--- config.mk ---
export PLATFORM = ihp-sg13g2
export DESIGN_NAME = sr_latch_pulse_driver_flat
export DESIGN_NICKNAME = d
export VERILOG_FILES = /design/src/rtl/sr_drv_pkg.sv /design/src/rtl/sr_latch_pulse_driver_if.sv /design/src/rtl/sr_drv_timer.sv /design/src/rtl/sr_latch_pulse_driver.sv /design/src/flat_wrapper.sv
export SDC_FILE = /design/constraint.sdc
export NUM_CORES = 1
export LEC_CHECK = 0
export BUFFER_PORTS_ARGS = -buffer_cell sg13g2_buf_2
export CORE_AREA = 20 20 83 86
export CTS_CLUSTER_DIAMETER = 100
export CTS_CLUSTER_SIZE = 5
export DETAILED_ROUTE_END_ITERATION = 8
export DIE_AREA = 0 0 103 106
export HOLD_SLACK_MARGIN = 0.1
export PLACE_DENSITY_LB_ADDON = 0.25
export SYNTH_ARGS = -nofsm -noshare
export SYNTH_HDL_FRONTEND = slang
export SYNTH_SLANG_ARGS = --single-unit
--- constraint.sdc ---
create_clock -name clk -period 1.1 [get_ports clk]
set_input_delay 0.22 -clock clk [delete_from_list [all_inputs] [get_ports clk]]
set_output_delay 0.22 -clock clk [all_outputs]
set_load 0.03 [all_outputs]
--- src/rtl/sr_drv_pkg.sv ---
// Shared types and widths for the SR latch pulse driver.
package sr_drv_pkg;

  localparam int CNT_W = 8;  // pulse_count width
  localparam int TMR_W = 8;  // pulse/guard timer width

  typedef enum logic [1:0] {
    ST_IDLE  = 2'd0,
    ST_PULSE = 2'd1,
    ST_GUARD = 2'd2
  } state_e;

endpackage

--- src/rtl/sr_latch_pulse_driver_if.sv ---
// Level-request handshake between an upstream requester and the pulse driver.
interface sr_latch_pulse_driver_if;

  logic req_valid;
  logic req_level;
  logic req_ready;

  modport master (output req_valid, output req_level, input req_ready);
  modport slave  (input req_valid, input req_level, output req_ready);

endinterface

--- src/rtl/sr_drv_timer.sv ---
// Loadable down-counter timing both the pulse and the guard interval.
// done flags the final cycle of an interval (count==1) or an idle/zero count.
module sr_drv_timer
  import sr_drv_pkg::*;
(
  input  logic             clk,
  input  logic             rst_n,
  input  logic             load,
  input  logic [TMR_W-1:0] load_val,
  output logic             done
);

  logic [TMR_W-1:0] count_q;

  // Load on request, otherwise count down to zero and hold there.
  always_ff @(posedge clk or negedge rst_n) begin
    if (!rst_n) begin
      count_q <= {TMR_W{1'b0}};
    end else if (load) begin
      count_q <= load_val;
    end else if (count_q != {TMR_W{1'b0}}) begin
      count_q <= count_q - TMR_W'(1);
    end else begin
      count_q <= count_q;
    end
  end

  assign done = (count_q == TMR_W'(1)) || (count_q == {TMR_W{1'b0}});

endmodule

--- src/rtl/sr_latch_pulse_driver.sv ---
// Turns level requests into single S or R pulses for a downstream SR latch,
// followed by a guard interval. Tracks the commanded latch level so that
// requests matching the known level are consumed without a pulse.
module sr_latch_pulse_driver
  import sr_drv_pkg::*;
#(
  parameter int PULSE_W = 4,  // 1..255
  parameter int GUARD_W = 2   // 0..255, 0 skips the guard interval
) (
  input  logic                     clk,
  input  logic                     rst_n,
  sr_latch_pulse_driver_if.slave   req,
  output logic                     s,
  output logic                     r,
  output logic                     busy,
  output logic                     q_model,
  output logic                     q_known,
  output logic [CNT_W-1:0]         pulse_count
);

  localparam logic [TMR_W-1:0] PULSE_LD = TMR_W'(PULSE_W);
  localparam logic [TMR_W-1:0] GUARD_LD = TMR_W'(GUARD_W);

  state_e           state_q, state_d;
  logic             target_q, target_d;
  logic             s_q, s_d;
  logic             r_q, r_d;
  logic             q_model_q, q_model_d;
  logic             q_known_q, q_known_d;
  logic [CNT_W-1:0] cnt_q, cnt_d;
  logic             tmr_load;
  logic [TMR_W-1:0] tmr_load_val;
  logic             tmr_done;

  sr_drv_timer u_timer (
    .clk      (clk),
    .rst_n    (rst_n),
    .load     (tmr_load),
    .load_val (tmr_load_val),
    .done     (tmr_done)
  );

  // Next-state logic: S and R are only ever driven from the single target bit,
  // so they cannot be high together.
  always_comb begin
    state_d      = state_q;
    target_d     = target_q;
    s_d          = 1'b0;
    r_d          = 1'b0;
    q_model_d    = q_model_q;
    q_known_d    = q_known_q;
    cnt_d        = cnt_q;
    tmr_load     = 1'b0;
    tmr_load_val = {TMR_W{1'b0}};
    case (state_q)
      ST_IDLE: begin
        if (req.req_valid) begin
          if (q_known_q && (req.req_level == q_model_q)) begin
            state_d = ST_IDLE;  // already at that level: consume silently
          end else begin
            target_d     = req.req_level;
            tmr_load     = 1'b1;
            tmr_load_val = PULSE_LD;
            state_d      = ST_PULSE;
            s_d          = req.req_level;
            r_d          = ~req.req_level;
          end
        end else begin
          state_d = ST_IDLE;
        end
      end
      ST_PULSE: begin
        if (tmr_done) begin
          q_model_d = target_q;
          q_known_d = 1'b1;
          cnt_d     = cnt_q + CNT_W'(1);
          if (GUARD_W == 0) begin
            state_d = ST_IDLE;
          end else begin
            tmr_load     = 1'b1;
            tmr_load_val = GUARD_LD;
            state_d      = ST_GUARD;
          end
        end else begin
          s_d = target_q;
          r_d = ~target_q;
        end
      end
      ST_GUARD: begin
        if (tmr_done) begin
          state_d = ST_IDLE;
        end else begin
          state_d = ST_GUARD;
        end
      end
      default: begin
        state_d = ST_IDLE;
      end
    endcase
  end

  // State and output registers; async reset clears pulses immediately.
  always_ff @(posedge clk or negedge rst_n) begin
    if (!rst_n) begin
      state_q   <= ST_IDLE;
      target_q  <= 1'b0;
      s_q       <= 1'b0;
      r_q       <= 1'b0;
      q_model_q <= 1'b0;
      q_known_q <= 1'b0;
      cnt_q     <= {CNT_W{1'b0}};
    end else begin
      state_q   <= state_d;
      target_q  <= target_d;
      s_q       <= s_d;
      r_q       <= r_d;
      q_model_q <= q_model_d;
      q_known_q <= q_known_d;
      cnt_q     <= cnt_d;
    end
  end

  assign req.req_ready = (state_q == ST_IDLE);
  assign busy          = (state_q != ST_IDLE);
  assign s             = s_q;
  assign r             = r_q;
  assign q_model       = q_model_q;
  assign q_known       = q_known_q;
  assign pulse_count   = cnt_q;

endmodule
--- src/flat_wrapper.sv ---
// flat-port wrapper written by rule: the top's interface ports become plain ports
module sr_latch_pulse_driver_flat import sr_drv_pkg::*;
#(
  parameter int PULSE_W = 4,           
  parameter int GUARD_W = 2                                        
)
  (clk, rst_n, s, r, busy, q_model, q_known, pulse_count, req_req_valid, req_req_level, req_req_ready);
  sr_latch_pulse_driver_if req_i ();
  input  logic clk;
  input  logic rst_n;
  output logic s;
  output logic r;
  output logic busy;
  output logic q_model;
  output logic q_known;
  output logic [CNT_W-1:0] pulse_count;
  input wire logic [$bits(req_i.req_valid)-1:0] req_req_valid;
  input wire logic [$bits(req_i.req_level)-1:0] req_req_level;
  output wire logic [$bits(req_i.req_ready)-1:0] req_req_ready;
  assign req_i.req_valid = req_req_valid;
  assign req_i.req_level = req_req_level;
  assign req_req_ready = req_i.req_ready;
  sr_latch_pulse_driver #(.PULSE_W(PULSE_W), .GUARD_W(GUARD_W)) u_core (.clk(clk), .rst_n(rst_n), .req(req_i), .s(s), .r(r), .busy(busy), .q_model(q_model), .q_known(q_known), .pulse_count(pulse_count));
endmodule
Word level (Yosys, flattened, before mapping)
Index checks and enable logic that the tools add are counted.
{"block": "totals", "elab_cells": 50, "out_inout_bits": 14, "register_bits": 23, "input_bits": 4}
{"block": "classes", "eq_ne": 5, "n_mux": 23, "add_sub_neg": 2, "n_bitwise": 3, "n_reduce_logical": 9}
{"operator": "$mux 8", "count": 3}
{"operator": "$pmux 8 s2", "count": 1}
{"operator": "$mux 1", "count": 11}
{"operator": "$add 8x1->8 const B", "count": 1}
{"operator": "$eq 8x1->1 const B", "count": 1}
{"operator": "$logic_not 8->1", "count": 1}
{"operator": "$reduce_bool 8->1", "count": 1}
{"operator": "$sub 8x1->8 const B", "count": 1}
{"operator": "$mux 2", "count": 3}
{"operator": "$pmux 1 s2", "count": 3}
{"operator": "$pmux 2 s3", "count": 1}
{"operator": "$reduce_bool 2->1", "count": 2}
{"operator": "$mux 3", "count": 1}
{"operator": "$not 1->1", "count": 3}
{"operator": "$reduce_and 3->1", "count": 1}
{"operator": "$eq 2x1->1 const B", "count": 1}
{"operator": "$eq 2x2->1 const B", "count": 1}
{"operator": "$logic_not 2->1", "count": 1}
{"operator": "$ne 2x1->1 const B", "count": 1}
{"operator": "$reduce_and 2->1", "count": 1}
{"operator": "$eq 1x1->1", "count": 1}
{"operator": "$logic_and 1x1->1", "count": 1}
{"operator": "$logic_or 1x1->1", "count": 1}

Longest topological paths before layout
Gate-level depths: netlist of run 1.
{"block": "logic_depth", "word_depth": 6, "mapped_depth": 5, "mapped_depth_nobuf": 4}

Hierarchy
From an unflattened synthesis of run 1, not the netlist that was laid out.
{"block": "unflattened", "cells_unflattened": 110, "hier_area_um2": 2001.2}
{"module": "sr_latch_pulse_driver", "seq_area_each_um2": 734.8, "cells_each": 56, "n_inst": 1, "area_per_inst_um2": 1159.4}
{"module": "sr_drv_timer", "seq_area_each_um2": 391.9, "cells_each": 54, "n_inst": 1, "area_per_inst_um2": 841.8}

Least setup slack after synthesis of run 1
Ideal clock, no wire load.
{"block": "synth_path", "kind": "register to register", "from": "register u_core.u_timer.count_q[4]", "to": "register u_core.cnt_q[7], in the netlist u_core.pulse_count[7]", "setup_slack_ns": 0.038, "n_path_buf": 0, "path_stages_with_launch": 5, "setup_ns": 0.126, "required_ns": 0.974, "period_less_slack_ns": 1.062, "arrival_ns": 0.936, "cell_sequence": "dfrbpq_1 or4_1 nor4_2 nand4_1 xnor2_1"}
{"block": "synth_via", "elab_chain_cells": 3, "elab_cells_between_ends": 4, "cone_classes": "1 x eq/ne; 3 x reduce/logical"}
{"item": "from (decl)", "line_no": "sr_drv_timer.sv:13", "text": "logic [TMR_W-1:0] count_q;"}
{"item": "from (signal assigned)", "line_no": "sr_drv_timer.sv:18", "text": "count_q <= {TMR_W{1'b0}};"}
{"item": "from (signal assigned)", "line_no": "sr_drv_timer.sv:20", "text": "count_q <= load_val;"}
{"item": "from (signal assigned)", "line_no": "sr_drv_timer.sv:22", "text": "count_q <= count_q - TMR_W'(1);"}
{"item": "$eq 8x1->1 / $logic_not 8->1 (equally long branches)", "line_no": "sr_drv_timer.sv:28", "text": "assign done = (count_q == TMR_W'(1)) || (count_q == {TMR_W{1'b0}});"}
{"item": "$logic_or 1x1->1 (*)", "line_no": "sr_drv_timer.sv:28"}
{"item": "$reduce_and 2->1 (no line) (*)"}
{"item": "to (signal assigned)", "line_no": "sr_latch_pulse_driver.sv:111", "text": "cnt_q <= {CNT_W{1'b0}};"}
{"item": "to (signal assigned)", "line_no": "sr_latch_pulse_driver.sv:119", "text": "cnt_q <= cnt_d;"}
{"item": "to (decl)", "line_no": "sr_latch_pulse_driver.sv:30", "text": "logic [CNT_W-1:0] cnt_q, cnt_d;"}
Mark *: on every way between the ends. The rest lies on a longest branch, timed or not.
A chain may end at the register's enable or synchronous reset.

Worst setup path after layout of run 1
{"block": "layout_path", "from": "register u_core.u_timer.count_q[5]", "to": "register u_core.q_model_q, in the netlist u_core.q_model"}
{"block": "layout_via", "elab_chain_cells": 3, "elab_cells_between_ends": 4, "cone_classes": "1 x eq/ne; 3 x reduce/logical"}
{"item": "$eq 8x1->1 / $logic_not 8->1 (equally long branches)", "line_no": "sr_drv_timer.sv:28"}
{"item": "$logic_or 1x1->1 (*)", "line_no": "sr_drv_timer.sv:28"}
{"item": "$reduce_and 2->1 (no line) (*)"}
{"item": "to (signal assigned)", "line_no": "sr_latch_pulse_driver.sv:117", "text": "q_model_q <= q_model_d;"}
{"item": "to (decl)", "line_no": "sr_latch_pulse_driver.sv:28", "text": "logic q_model_q, q_model_d;"}
Marks and branches as above.

==> metrics.txt, run 1 <==
Post-Syn Area 1860 um2; Final Worst Setup Slack 65.6 ps; Post-Route WL 3000 um; I/O Buffers 17; initial core utilization 49.2%; CP max stage delay 250 ps; Psw 0.173 mW; fmax 967 MHz; Clock Latency Late Sink 190 ps; pins over their fanout limit 0; Std-Cell Rows 16; H-tree levels 2; Hold WC Path Type in -> async; Final Cycle Share 94.0%; nets 134; Flop pwr share 80.1%; area occupied by multi-input gates 708 um2; initial antenna violation count 0; Peak supply drop 7.76 mV; Via density 6.13; # setup viols final 0; fin area 2180 um2; DP Area 2110 um2; Final Hold Viols 0; total number of vias 791; Longest Clk Path Bufs 2; iteration-0 DRC count of the detailed router 42; Worst EP required 1190 ps; cell count after synthesis 91; layout cell share with drive strength beyond 1 21.7%; mean post-synth cell area 20.4 um2; CTS Buf Count 5; Internal Power 1.20 mW; pre-CTS setup slack 40.8 ps; Diodes inserted 0; Reg area 1130 um2; critical path launch point type flop; Crit Path Max Fanout 5; final total power 1.37 mW; Mapped Nets 95; clock sinks 23; Sw Ratio 12.7%; register area share after synthesis 60.6%; first-pass GRT wire length 4780 um; cts hold-fix bufs 0; share of power burned in combinational logic 1.3%; Yosys cell types 26; CP Class reg -> reg; Final HPWL DP 2400 um; antenna viol nets, final 0; Tmin final 1030 ps; DIE AREA 10,900 um2; CTS tree built; Max Cap Viol 0; Placer Congestion 0.494; CTS Root Cell buf_2; # DRC 0; CTS clk-pin slew, worst paths 70 ps; placed cell count 121; n_taps 0; largest net degree at the start of global routing 9; Slew Limit Fails 0; endpoint class of the critical path flop; fillers 198; gr usage total 4.15%; area delta synth->final 17.3%; Max transition margin 91.6%; leak pwr 111 nW; Pre-antenna DRT Iters 4; clock share of power 18.6%; post-route insts no fill 129; # IOs 18; status finished, final reports clean; die height 106 um; Die W 103 um; global route total overflow 0; Worst path slowest cell or4_1; P per Cell Area 628 nW/um2; Setup Skew 8.28 ps; register bit total from synthesis 23; CP Data Arrival Time 1120 ps; final design utilization 57.7%; per-cell routed wire length 23.3 um; crit-path cells or4_1 -> nor3_2 -> buf_2 -> mux2_1; vias in the first global route 754; Synth Warn # 1; Core ar. 3770 um2; Worst R2R Path Depth 4; worst slew pin tran 210 ps
==> synth_stat cells (all sizes together) <==
| cell type | instances | area [um2] |
|---|---|---|
| dfrbpq | 23 | 1130 |
| nand2 | 7 | 50.8 |
| o21ai | 7 | 63.5 |
| xnor2 | 7 | 102 |
| nor3 | 6 | 61.7 |
| nand3 | 5 | 45.4 |
| inv | 3 | 16.3 |
| mux2 | 3 | 54.4 |
| nand2b | 3 | 27.2 |
| nand4 | 3 | 32.7 |
| nor2 | 3 | 21.8 |
| a21oi | 2 | 18.1 |
| a221oi | 2 | 29.0 |
| and3 | 2 | 25.4 |
| nor2b | 2 | 18.1 |
| nor4 | 2 | 32.7 |
| or2 | 2 | 18.1 |
| or4 | 2 | 29.0 |
| xor2 | 2 | 29.0 |
| and2 | 1 | 9.07 |
| and4 | 1 | 14.5 |
| buf | 1 | 7.26 |
| nand3b | 1 | 12.7 |
| or3 | 1 | 12.7 |
==> placed cells by master (no fill, tap or decap) <==
cell	synthesis	final
nor4_2	1	1
dfrbpq_2	0	2
nor4_1	1	1
buf_1	1	14
a221oi_1	2	2
a21oi_1	2	2
inv_1	3	4
and3_1	2	2
nor2_1	3	3
nand3b_1	1	1
xor2_1	2	2
nand2b_1	3	3
dfrbpq_1	23	21
nor3_2	1	1
mux2_1	3	3
nand4_1	3	3
nor2b_1	2	2
or2_1	2	2
o21ai_1	7	7
xnor2_1	7	7
or4_1	2	2
buf_2	0	24
and2_1	1	1
nor3_1	5	5
nand2_1	7	7
or3_1	1	1
nand3_1	5	5
and4_1	1	1
==> worst max-delay path, delay by kind of cell, from the launching register on <==
kind                   cells  cell delay [ps]
DFF                        1              190
buffers and inverters      1              150
and+or+nand+nor            2              430
muxes                      1              160
==> area by class of cell <==
cell class	count	share of cell area (%)
clock buffer	5	2.08
clock inverter	1	0.250
inverter	3	0.749
multi-input combinational	64	32.5
sequential	23	51.9
timing repair buffer	33	12.6
==> power groups by stage <==
| stage | Sequential, mW | Combinational (mW) | Clock (mW) |
|---|---|---|---|
| after detailed placement | 1.12 | 0.0184 | 0 |
| after global routing | 1.09 | 0.0200 | 0.291 |
| final | 1.10 | 0.0179 | 0.254 |
| after floorplan | 1.12 | 0.00119 | 0 |
| after global placement | 1.12 | 0.0179 | 0 |
| after CTS | 1.10 | 0.0185 | 0.260 |
==> metrics by stage <==
stage	hold slack (ps)	setup TNS, ps
global route	184	-10.5
detailed placement	274	0
CTS	197	0
finish	201	0
global placement	270	0
floorplan	279	0
==> path summary, 6_finish.rpt <==
path | end | slack, ps | startpoint
min reg2reg | u_core.pulse_count[7] | 290 | u_core.pulse_count[7]
min | u_core.u_timer.count_q[6] | 200 | rst_n
min in group clk | u_core.r | 200 | req_req_level
max in group asynchronous | u_core.pulse_count[5] | 620 | rst_n
max | u_core.q_model | 70 | u_core.u_timer.count_q[5]
max reg2reg | u_core.q_model | 70 | u_core.u_timer.count_q[5]
==> routing by layer <==
layer / up-vias / routed length (um) / GRT usage [%]
Metal1: 419 / - / -
Metal2: 355 / 1670 / 11.6
Metal3: 17 / 1280 / 5.89
Metal4: 0 / 57 / 0
Metal5: - / 0 / 0
==> registers in the layout, summed over array words and instances (netlist names) <==
signal and cells:
u_core.s 1, u_core.state_q 2, u_core.u_timer.count_q 8, u_core.r 1, u_core.q_model 1, u_core.target_q 1, u_core.pulse_count 8, u_core.q_known 1
==> cells by family after synthesis <==
| group | after synthesis | synth area share, % |
|---|---|---|
| XOR/XNOR | 9 | 7.03 |
| AND/OR/NAND/NOR | 41 | 22.2 |
| flip-flops | 23 | 60.6 |
| multiplexers | 3 | 2.93 |
| buffers and inverters | 4 | 1.27 |
| AO/OA/AOI/OAI | 11 | 5.96 |
==> what timing repair did <==
item | in CTS | in global routing
resized for setup | 0 | 2
setup endpoints to repair | 0 | 2
setup buffers | 0 | 2
No activity file was read; power rests on OpenSTA's default activity.
==> run 2: changes to the inputs <==
--- a/config.mk
+++ b/config.mk
@@ -13,6 +13,7 @@
 export DIE_AREA = 0 0 103 106
 export HOLD_SLACK_MARGIN = 0.1
 export PLACE_DENSITY_LB_ADDON = 0.25
+export SETUP_SLACK_MARGIN = 0.4
 export SYNTH_ARGS = -nofsm -noshare
 export SYNTH_HDL_FRONTEND = slang
 export SYNTH_SLANG_ARGS = --single-unit
==> run 2 against run 1 <==
- via count is 7.8% higher
- first-iteration DRC count is 76% higher
- fmax is 0.38% higher
- highest routed layer unchanged
- cell count is 17% higher
- non-clock buffer count is 20 higher
==> metrics.txt, run 2 (synthesis results as in run 1) <==
status finished, final reports clean; routed wl Metal3 1340 um (+4.9%); initial core utilization 49.2% (unchanged); n_taps 0 (unchanged); fillers 178 (-10%); Fin Setup TNS 0 ps (unchanged); # setup viols final 0 (unchanged); FF-to-FF setup slack 70 ps (about the same); DIE AREA 10,900 um2 (unchanged); commonest cells after routing, fill and taps aside 32 x buf_1, 16 x dfrbpq_2, 13 x buf_2, 10 x buf_8; fmax 970 MHz (+0.38%); CTS Buf Count 5 (unchanged); per-cell routed wire length 23.0 um (-1.1%); CTS Root Cell buf_2; pre-CTS setup slack 55.2 ps (+14.4 ps); Tmin final 1030 ps (-3.95 ps); Core ar. 3770 um2 (unchanged); final total power 1.41 mW (+2.8%); iteration-0 DRC count of the detailed router 74 (+76%); Placer Congestion 0.524 (+6.0%); Worst EP required 1190 ps (about the same); Longest Clk Path Bufs 2 (unchanged); Max Cap Viol 0 (unchanged); CP Class reg -> reg; I/O Buffers 17 (unchanged); pins over their fanout limit 0 (unchanged); largest net degree at the start of global routing 9 (unchanged); Reg area 1160 um2 (+2.2%); CP Data Arrival Time 1120 ps (about the same); H-tree levels 2 (unchanged); area occupied by multi-input gates 748 um2 (+5.6%); CTS tree built; Max transition margin 90.3% (-1.3 points); die height 106 um (unchanged); critical path launch point type flop; Final HPWL DP 2380 um (-0.82%); global route total overflow 0 (unchanged); Diodes inserted 0 (unchanged); vias in the first global route 849 (+13%); CTS clk-pin slew, worst paths 70 ps (about the same); Crit Path Max Fanout 4 (-1); clock sinks 23 (unchanged); endpoint class of the critical path flop; Final Hold Viols 0 (unchanged); Post-Route WL 3470 um (+16%); Final Worst Setup Slack 69.5 ps (+3.95 ps); Setup Skew 12.1 ps (+3.79 ps); layout cell share with drive strength beyond 1 37.7% (+16 points); P per Cell Area 538 nW/um2 (-14%); total number of vias 853 (+7.8%); nets 154 (+15%); area delta synth->final 40.8%; RSZ-0062 raised after global routing yes; Hold WC Path Type in -> reg; Clock Latency Late Sink 210 ps (+20 ps); Metal4 wire length 71 um (+25%); Pre-antenna DRT Iters 4 (unchanged); Peak supply drop 5.47 mV (-30%); Final Cycle Share 93.7% (-0.36 points); first-pass GRT wire length 5490 um (+15%); DRT Metal2 WL 2060 um (+24%); Std-Cell Rows 16 (unchanged); Slew Limit Fails 0 (unchanged); antenna viol nets, final 0 (unchanged); worst slew pin tran 243 ps (+33.0 ps); # DRC 0 (unchanged); # IOs 18 (unchanged); leak pwr 94.5 nW (-15%); Die W 103 um (unchanged); gr usage total 4.75% (+0.60 points); Via density 5.65 (-7.9%); initial antenna violation count 0 (unchanged); commonest non-fill, non-tap cell in the layout buf_1
-- run 2: final timing paths --
kind                            cells past startpoint                        end                 startpoint
worst min register to register                      1      u_core.pulse_count[3]      u_core.pulse_count[3]
worst max register to register                      5             u_core.q_model  u_core.u_timer.count_q[6]
max in group asynchronous                           2  u_core.u_timer.count_q[3]                      rst_n
worst max-delay path                                5             u_core.q_model  u_core.u_timer.count_q[6]
worst min-delay path                                2                   u_core.r              req_req_level
min in group asynchronous                           1      u_core.pulse_count[1]                      rst_n
-- run 2: critical path, cell delays in order, from the launching register on --
cell and delay (ps):
dfrbpq_1 200, or4_1 220, buf_1 90, nor3_2 120, buf_2 120, mux2_1 160
-- run 2: metrics by stage --
stage	instances	hold slack (ps)	util [%]	instance area (um2)
finish	151	185	69.3	2620
global route	151	170	69.3	2620
CTS	142	179	66.2	2500
detailed placement	121	275	56.3	2120
global placement	121	273	56.3	2120
floorplan	91	279	-	1880
-- run 2: power breakdown --
group	switching [mW]	internal [mW]
clock network	0.176	0.114
registers	0	1.10
logic	0.0138	0.00506
total	0.190	1.22
-- run 2: repair_timing --
action / in CTS / in global routing
pin swaps: 11 / 7
setup buffers: 13 / 9
gates resized for setup: 43 / 8
hold buffers: 0 / 0
setup endpoints to repair: 37 / 37
-- run 2: layer usage --
metal | GRT usage [%] | vias to the layer above | part of all wire [%]
Metal5 | 0 | - | 0
Metal4 | 0 | 0 | 2.0
Metal3 | 6.85 | 19 | 39
Metal2 | 13.1 | 372 | 59
Metal1 | - | 462 | -
-- run 2: layout make-up --
class                      instances  share of cell area [%]
clock buffer                       7                    2.29
clock inverter                     1                   0.208
inverter                           3                   0.693
multi-input combinational         64                    28.6
sequential                        23                    44.2
timing repair buffer              53                    24.1
